<file path="config.mk">
export PLATFORM = asap7
export DESIGN_NAME = gcd_multilane
export DESIGN_NICKNAME = d
export VERILOG_FILES = /design/src/rtl/gcd_multilane.sv
export SDC_FILE = /design/constraint.sdc
export NUM_CORES = 2
export LEC_CHECK = 0
export BUFFER_PORTS_ARGS = -buffer_cell BUFx2_ASAP7_75t_R
export CAP_MARGIN = 20
export CORE_MARGIN = 1
export CORE_UTILIZATION = 30
export CORNER = TC
export DETAILED_ROUTE_END_ITERATION = 10
export PLACE_DENSITY = 0.5
export SLEW_MARGIN = 0
export SYNTH_ARGS = -nofsm -noshare
export SYNTH_HDL_FRONTEND = slang
export SYNTH_SLANG_ARGS = --single-unit
export TNS_END_PERCENT = 5
</file>
<file path="constraint.sdc">
# times in ps, capacitances in fF
create_clock -name clk_i -period 420 [get_ports clk_i]
set_input_delay 84 -clock clk_i [delete_from_list [all_inputs] [get_ports clk_i]]
set_output_delay 84 -clock clk_i [all_outputs]
set_load 2 [all_outputs]
</file>
<file path="src/rtl/gcd_multilane.sv">
// gcd_multilane: els_p subtractive-Euclid GCD lanes behind one valid/ready input
// and one valid/yumi output. Jobs dispatch round-robin and retire in issue order.
module gcd_multilane #(
    parameter int width_p = 32,
    parameter int els_p   = 4
) (
    input  logic                       clk_i,
    input  logic                       reset_i,
    input  logic [2*width_p-1:0]       data_i,
    input  logic                       v_i,
    output logic                       ready_o,
    output logic [width_p-1:0]         data_o,
    output logic                       v_o,
    input  logic                       yumi_i,
    output logic [$clog2(els_p+1)-1:0] count_o
);

    // Handshake: a job is accepted at a rising edge where v_i & ready_o; a result
    // is retired at a rising edge where yumi_i & v_o. yumi_i without v_o is ignored.

    localparam int ptr_w = (els_p > 1) ? $clog2(els_p) : 1;
    localparam int cnt_w = $clog2(els_p + 1);
    localparam logic [ptr_w-1:0] last_ptr = ptr_w'(els_p - 1);

    typedef enum logic [1:0] {
        LANE_IDLE = 2'd0,
        LANE_BUSY = 2'd1,
        LANE_DONE = 2'd2
    } lane_state_e;

    logic [ptr_w-1:0]                wr_ptr;
    logic [ptr_w-1:0]                rd_ptr;
    logic [cnt_w-1:0]                count_q;
    logic [els_p-1:0]                wr_sel;
    logic [els_p-1:0]                rd_sel;
    logic [els_p-1:0]                lane_idle;
    logic [els_p-1:0]                lane_done;
    logic [els_p-1:0][width_p-1:0]   lane_result;
    logic                            accept;
    logic                            retire;
    logic [width_p-1:0]              op_a_in;
    logic [width_p-1:0]              op_b_in;

    assign op_a_in = data_i[width_p-1:0];
    assign op_b_in = data_i[2*width_p-1:width_p];

    // ready_o and v_o decode only registered lane state and the pointers.
    always_comb begin
        ready_o = !reset_i && (|(lane_idle & wr_sel));
        v_o     = |(lane_done & rd_sel);
        data_o  = '0;
        for (int i = 0; i < els_p; i++) begin
            if (rd_sel[i]) begin
                data_o = lane_result[i];
            end
        end
    end

    assign accept  = v_i & ready_o;
    assign retire  = yumi_i & v_o;
    assign count_o = count_q;

    for (genvar i = 0; i < els_p; i++) begin : g_lane
        lane_state_e        state_q;
        logic [width_p-1:0] a_q;
        logic [width_p-1:0] b_q;
        logic [width_p-1:0] result_q;

        assign wr_sel[i]      = (wr_ptr == ptr_w'(i));
        assign rd_sel[i]      = (rd_ptr == ptr_w'(i));
        assign lane_idle[i]   = (state_q == LANE_IDLE);
        assign lane_done[i]   = (state_q == LANE_DONE);
        assign lane_result[i] = result_q;

        always_ff @(posedge clk_i) begin
            if (reset_i) begin
                state_q  <= LANE_IDLE;
                a_q      <= '0;
                b_q      <= '0;
                result_q <= '0;
            end else begin
                case (state_q)
                    LANE_IDLE: begin
                        if (accept && wr_sel[i]) begin
                            a_q     <= op_a_in;
                            b_q     <= op_b_in;
                            state_q <= LANE_BUSY;
                        end
                    end
                    LANE_BUSY: begin
                        // Zero checks come first so gcd(x,0) and gcd(0,x) end in one step.
                        if (a_q == '0) begin
                            result_q <= b_q;
                            state_q  <= LANE_DONE;
                        end else if (b_q == '0) begin
                            result_q <= a_q;
                            state_q  <= LANE_DONE;
                        end else if (a_q == b_q) begin
                            result_q <= a_q;
                            state_q  <= LANE_DONE;
                        end else if (a_q > b_q) begin
                            a_q <= a_q - b_q;
                        end else begin
                            b_q <= b_q - a_q;
                        end
                    end
                    LANE_DONE: begin
                        if (retire && rd_sel[i]) begin
                            state_q <= LANE_IDLE;
                        end
                    end
                    default: state_q <= LANE_IDLE;
                endcase
            end
        end
    end

    // Round-robin pointers; occupied lanes always form a contiguous run from rd_ptr.
    always_ff @(posedge clk_i) begin
        if (reset_i) begin
            wr_ptr  <= '0;
            rd_ptr  <= '0;
            count_q <= '0;
        end else begin
            if (accept) begin
                wr_ptr <= (wr_ptr == last_ptr) ? '0 : wr_ptr + 1'b1;
            end
            if (retire) begin
                rd_ptr <= (rd_ptr == last_ptr) ? '0 : rd_ptr + 1'b1;
            end
            if (accept && !retire) begin
                count_q <= count_q + 1'b1;
            end else if (!accept && retire) begin
                count_q <= count_q - 1'b1;
            end
        end
    end

endmodule

</file>
; ---- Yosys cells after proc, flatten, opt, wreduce, memory -nomap -nowiden
; Cells that the tools add are included.
[totals]
output_inout_bits = 37
input_bits = 68
mem_bits_ro = 0
ramBits = 0
latch_bits = 0
wordCells = 236
regBits = 399
mem_count = 0
[classes]
addsub = 12
n_lt_le_gt_ge = 4
n_reduce_logical = 55
n_mul = 0
n_shift = 0
mux = 92
n_bitwise = 4
div = 0
n_eq_ne = 50
[ops]
columns = operator, n
row1 = $mux W32, 56
row2 = $pmux W32 S2, 8
row3 = $logic_not A32 Y1, 8
row4 = $sub A32 B32 Y32, 8
row5 = $eq A32 B32 Y1, 4
row6 = $gt A32 B32 Y1, 4
row7 = $reduce_and A6 Y1, 8
row8 = $mux W2, 22
row9 = $ne A2 B2 Y1 const B, 20
row10 = $pmux W2 S3, 4
row11 = $eq A2 B2 Y1 const B, 8
row12 = $ne A2 B1 Y1 const B, 8
row13 = $ne A4 B4 Y1 const B, 4
row14 = $eq A2 B1 Y1 const B, 6
row15 = $logic_not A2 Y1, 6
row16 = $reduce_and A3 Y1, 4
row17 = $reduce_bool A3 Y1, 4
row18 = $logic_and A1 B1 Y1, 11
row19 = $reduce_bool A2 Y1, 5
row20 = $and A4 B4 Y4, 2
row21 = $reduce_and A2 Y1, 4
row22 = $reduce_or A4 Y1, 2
row23 = $mux W3, 2
row24 = $add A2 B1 Y2 const B, 2
row25 = other kinds (4), 7

; ---- Logic depth before layout (Yosys ltp)
[logic_depth]
word_depth = 9
depth_mapped = 15
ltp_nobuf = 13

; ---- Worst setup path after synthesis
; No wires, ideal clock.
[synth_path]
kind = register to register
start = register g_lane[1].b_q[1]
end = register g_lane[1].a_q[10]
setup_time_ps = 20.4
path_buffers = 2
t_arrival_ps = 458.3
period_less_slack_ps = 478.7
stages_incl_launch_ff = 14
required_ps = 399.6
path_slack_ps = -58.7
path_cell_list = DFFHQNx1 BUFx2 INVx1 FAx1 MAJx2 MAJx2 AO221x1 AO221x2 AOI221x1 NAND2x2 AND2x4 BUFx3 OA211x2 AOI211x1
[synth_between]
elab_chain_cells = 6
elab_cells_between_ends = 13
classes_between = add/sub: 1 / order compare: 1 / eq/ne: 4 / mux: 5 / reduce/logical: 2
[synth_rtl]
columns = element, line
row1 = from (decl), 66  ; logic [width_p-1:0] b_q;
row2 = from (signal assigned), 86  ; b_q <= op_b_in;
row3 = from (signal assigned), 104  ; b_q <= b_q - a_q;
row4 = $sub A32 B32 Y32, 102  ; a_q <= a_q - b_q;
row5 = $mux W32, 101  ; end else if (a_q > b_q) begin
row6 = $mux W32, 98  ; end else if (a_q == b_q) begin
row7 = $mux W32, 95  ; end else if (b_q == '0) begin
row8 = $mux W32, 92  ; if (a_q == '0) begin
row9 = $pmux W32 S2, 82  ; case (state_q)
row10 = to (signal assigned), 85  ; a_q <= op_a_in;
row11 = to (signal assigned), 102
row12 = to (decl), 65  ; logic [width_p-1:0] a_q;
; Several ways; a longest one is shown, not always the timed one. The select of a mux whose other input is x is not followed.
; A chain may end at the register's enable or synchronous reset.

; ---- Final worst setup path
[layout_path]
start = register g_lane[1].b_q[0]
end = register g_lane[1].b_q[24]
[layout_between]
elab_chain_cells = 6
elab_cells_between_ends = 13
classes_between = add/sub: 1 / order compare: 1 / eq/ne: 4 / mux: 5 / reduce/logical: 2
[layout_rtl]
columns = element, line
row1 = $sub A32 B32 Y32, 104
row2 = $mux W32, 101
row3 = $mux W32, 98
row4 = $mux W32, 95
row5 = $mux W32, 92
row6 = $pmux W32 S2, 82
; Several ways; a longest one is shown, not always the timed one. The select of a mux whose other input is x is not followed.

==> out/results.ini <==
[status]
run_status=complete, but fails checks
violations=negative setup slack

[floorplan]
die-height_um=44.5
dieArea_sq_um=1980
initial_core_util_pct=30.1
dieWidth_um=44.5
rows=157
ioPinCount=105
coreArea_sq_um=1800

[finish]
drive_above_1_share_pct=51.3
final_cell_area_sq_um=613
final_cell_mix=590 x BUFx3, 481 x OA211x2, 386 x NAND2x1, 386 x DFFHQNx1, 328 x AND2x2
antenna_cells=0
layoutNonFillerInstCount=5158
utilization_pct=34.1
area_growth_pct=13.0
fin_nets=4823
final_common_cell=BUFx3

[routing]
wl_m3_um=9280
drtAntennaViolNets=0
routed-wl-m4_um=1940
highest_layer=M5
wl_m2_um=8470
drt_first_pass_iters=6
first_iter_violations=1141
wl_per_cell_um=3.88
vias=46900
vias_per_cell=9.10
drt-total-wl_um=20000
drc=0

[cts]
cts_tree=done
clock_tree.root_cell=BUFx8
cts_inserted_buffers=27
htreeDepth=1
clock_path_buffers=3
cts_sinks=399
clkLatencyLatePin_ps=105
clk_pin_slew_ps=18

[worst_setup_path]
critPathLaunchType=register
slowest_delay_ps=63
cp.arrival_ps=528
cp_cell_sequence=BUFx3 > AND2x2 > FAx1 > MAJx2 > OA211x2 > OA21x2 > OR3x1 > AO21x1 > BUFx3 > AOI21x1 > XOR2x2 > OA211x2 > AOI211x1
worst-path-buf-inv=2
cp-end-kind=register
reg2regPathDepth=13
crit_slowest_cell=DFFHQNx1
worstSetupPathDepth=13
cpLargestDelayFamily=compound AO/OA/AOI/OAI gates
crit_fanout=8
crit_type=register to register
worstPathRequired_ps=500

[yosys]
synth.yosys.seq_area_share_pct=21.5
syn_area_sq_um=542
synth_top_area_share_pct=21.5
async_flop_share_pct=0
synth_seq_cells=399
synthCells=4303
synth_nets=4380
yosysTopAreaCell=DFFHQNx1
avgSynthCellArea_sq_um=0.126
ys_warn_count=1
synth_area_leaders=DFFHQNx1 21%, AOI211x1 10%, OA211x2 10%
ys_types=52
ys.flop_type=DFFHQNx1

[sta]
finalCritPeriodShare_pct=107
slew_headroom_pct=15.0
finalSetupViolations=230
min_period_ps=448
clock_skew_ps=13.2
rsz0062_at_grt=true
hold_viol_final=0
finalWorstSetupSlack_ps=-27.7
fin_setup_tns_ps=-2408
maxSlewViolCount=0
timing.fmax_mhz=2230
worstMarginPinSlew_ps=272

[hold_path]
hp-class=primary input to register
min_path_cells=3

[global_route]
grt_max_degree=125
grt_pass1_vias=38200
overflow=0
grt_pass1_wl_um=27000
track_usage_pct=11.4

[power]
leakagePower_nw=689
fin_total_pwr_w=0.00537
power_density_nw_per_um2=8760
ir_drop_v=0.00400

[job]
cap_violations=0

[placement]
placed_cell_area_sq_um=593
hpwl_um=15600
placed_cells=5088
numPortBuffers=104
gp_congestion=0.634

[cells by family after synthesis]
logic type / count (synthesis) / share of synthesized area (%)
xor+xnor: 369 / 10.9
compound gates: 1599 / 37.6
buf+inv: 683 / 7.89
flops: 399 / 21.5
fa+ha+maj: 146 / 3.65
simple gates: 1107 / 18.5
[timing repair]
| action | in CTS | in global routing |
|---|---|---|
| setup buffers | 7 | 5 |
| gates cloned | 6 | 5 |
| hold buffers | 0 | 0 |
| endpoints found under the setup margin | 241 | 321 |
| gates resized for setup | 99 | 49 |
| pin swaps | 108 | 60 |
[state kept, by name (all words and copies together), names as in the netlist]
signal and flops:
g_lane.a_q 128, wr_ptr 2, g_lane.result_q 128, rd_ptr 2, g_lane.b_q 128, g_lane.state_q 8
count_o 3
[synth_stat cells, types with 2 or more instances]
master    count
OA222x2       5
NAND2x1     389
AOI21x1      51
XOR2x2       70
AND2x2      331
AOI211x1    323
AOI22x1       6
NOR2x1       53
OA221x2       7
AND4x2        6
AO32x1       28
BUFx2       269
INVx1       328
OAI21x1      80
MAJx2       137
BUFx6f       15
XNOR2x1       2
AO221x1      83
BUFx12f       2
BUFx3        61
NOR3x1        6
OA21x2      113
NAND3x1       5
FAx1          9
XNOR2x2     297
OA211x2     481
AND2x4        6
OR2x2        81
BUFx4f        5
AO22x1       47
OR4x1        11
AND5x1       25
AND4x1       73
AO31x2        9
AO211x2      17
DFFHQNx1    399
AO21x1      323
INVx2         2
OA22x2        2
OR3x1        30
AND3x1       86
AOI221x1     15
OA31x2        6
[area by class of cell]
| cell class | instances | area, sq um |
|---|---|---|
| Clock buffer | 36 | 9.86 |
| Clock inverter | 12 | 1.34 |
| Fill cell | 8637 | 1190 |
| Inverter | 331 | 14.7 |
| Multi-Input combinational cell | 3222 | 385 |
| Sequential cell | 399 | 117 |
| Tap cell | 393 | 11.5 |
| Timing Repair Buffer | 765 | 73.5 |
[through the flow]
| step | hold slack (ps) | setup slack (ps) |
|---|---|---|
| after floorplan | 55.7 | -42.0 |
| after global placement | 58.0 | -26.0 |
| after detailed placement | 57.7 | -28.7 |
| after CTS | 32.7 | -23.2 |
| after global routing | 33.7 | -39.2 |
| final | 41.7 | -27.7 |
[power by group]
| part | switching [W] | leakage [nW] | internal (W) |
|---|---|---|---|
| clock | 0.000472 | 16.8 | 0.000509 |
| sequential | 0.0000645 | 88.6 | 0.00123 |
| combinational | 0.00143 | 584 | 0.00167 |
[routing by layer]
metal,track usage [%],vias up
M1,-,16400
M2,29.2,27300
M3,22.3,3006
M4,2.75,204
M5,1.12,0
M6,0,0
M7,0,-
[worst paths after layout]
| check | slack (ps) | from | end |
|---|---|---|---|
| worst max-delay path | -28 | g_lane[1].b_q[0] | g_lane[1].b_q[24] |
| worst min-delay path | 42 | data_i[25] | g_lane[2].a_q[25] |
| worst max register to register | -28 | g_lane[1].b_q[0] | g_lane[1].b_q[24] |
| worst min register to register | 57 | g_lane[1].result_q[29] | g_lane[1].result_q[29] |
[worst min-delay path, cell delays in order]
cell     delay [ps]
BUFx2            26
AND4x1           25
AO221x1          21
(Power assumes the default switching activity.)
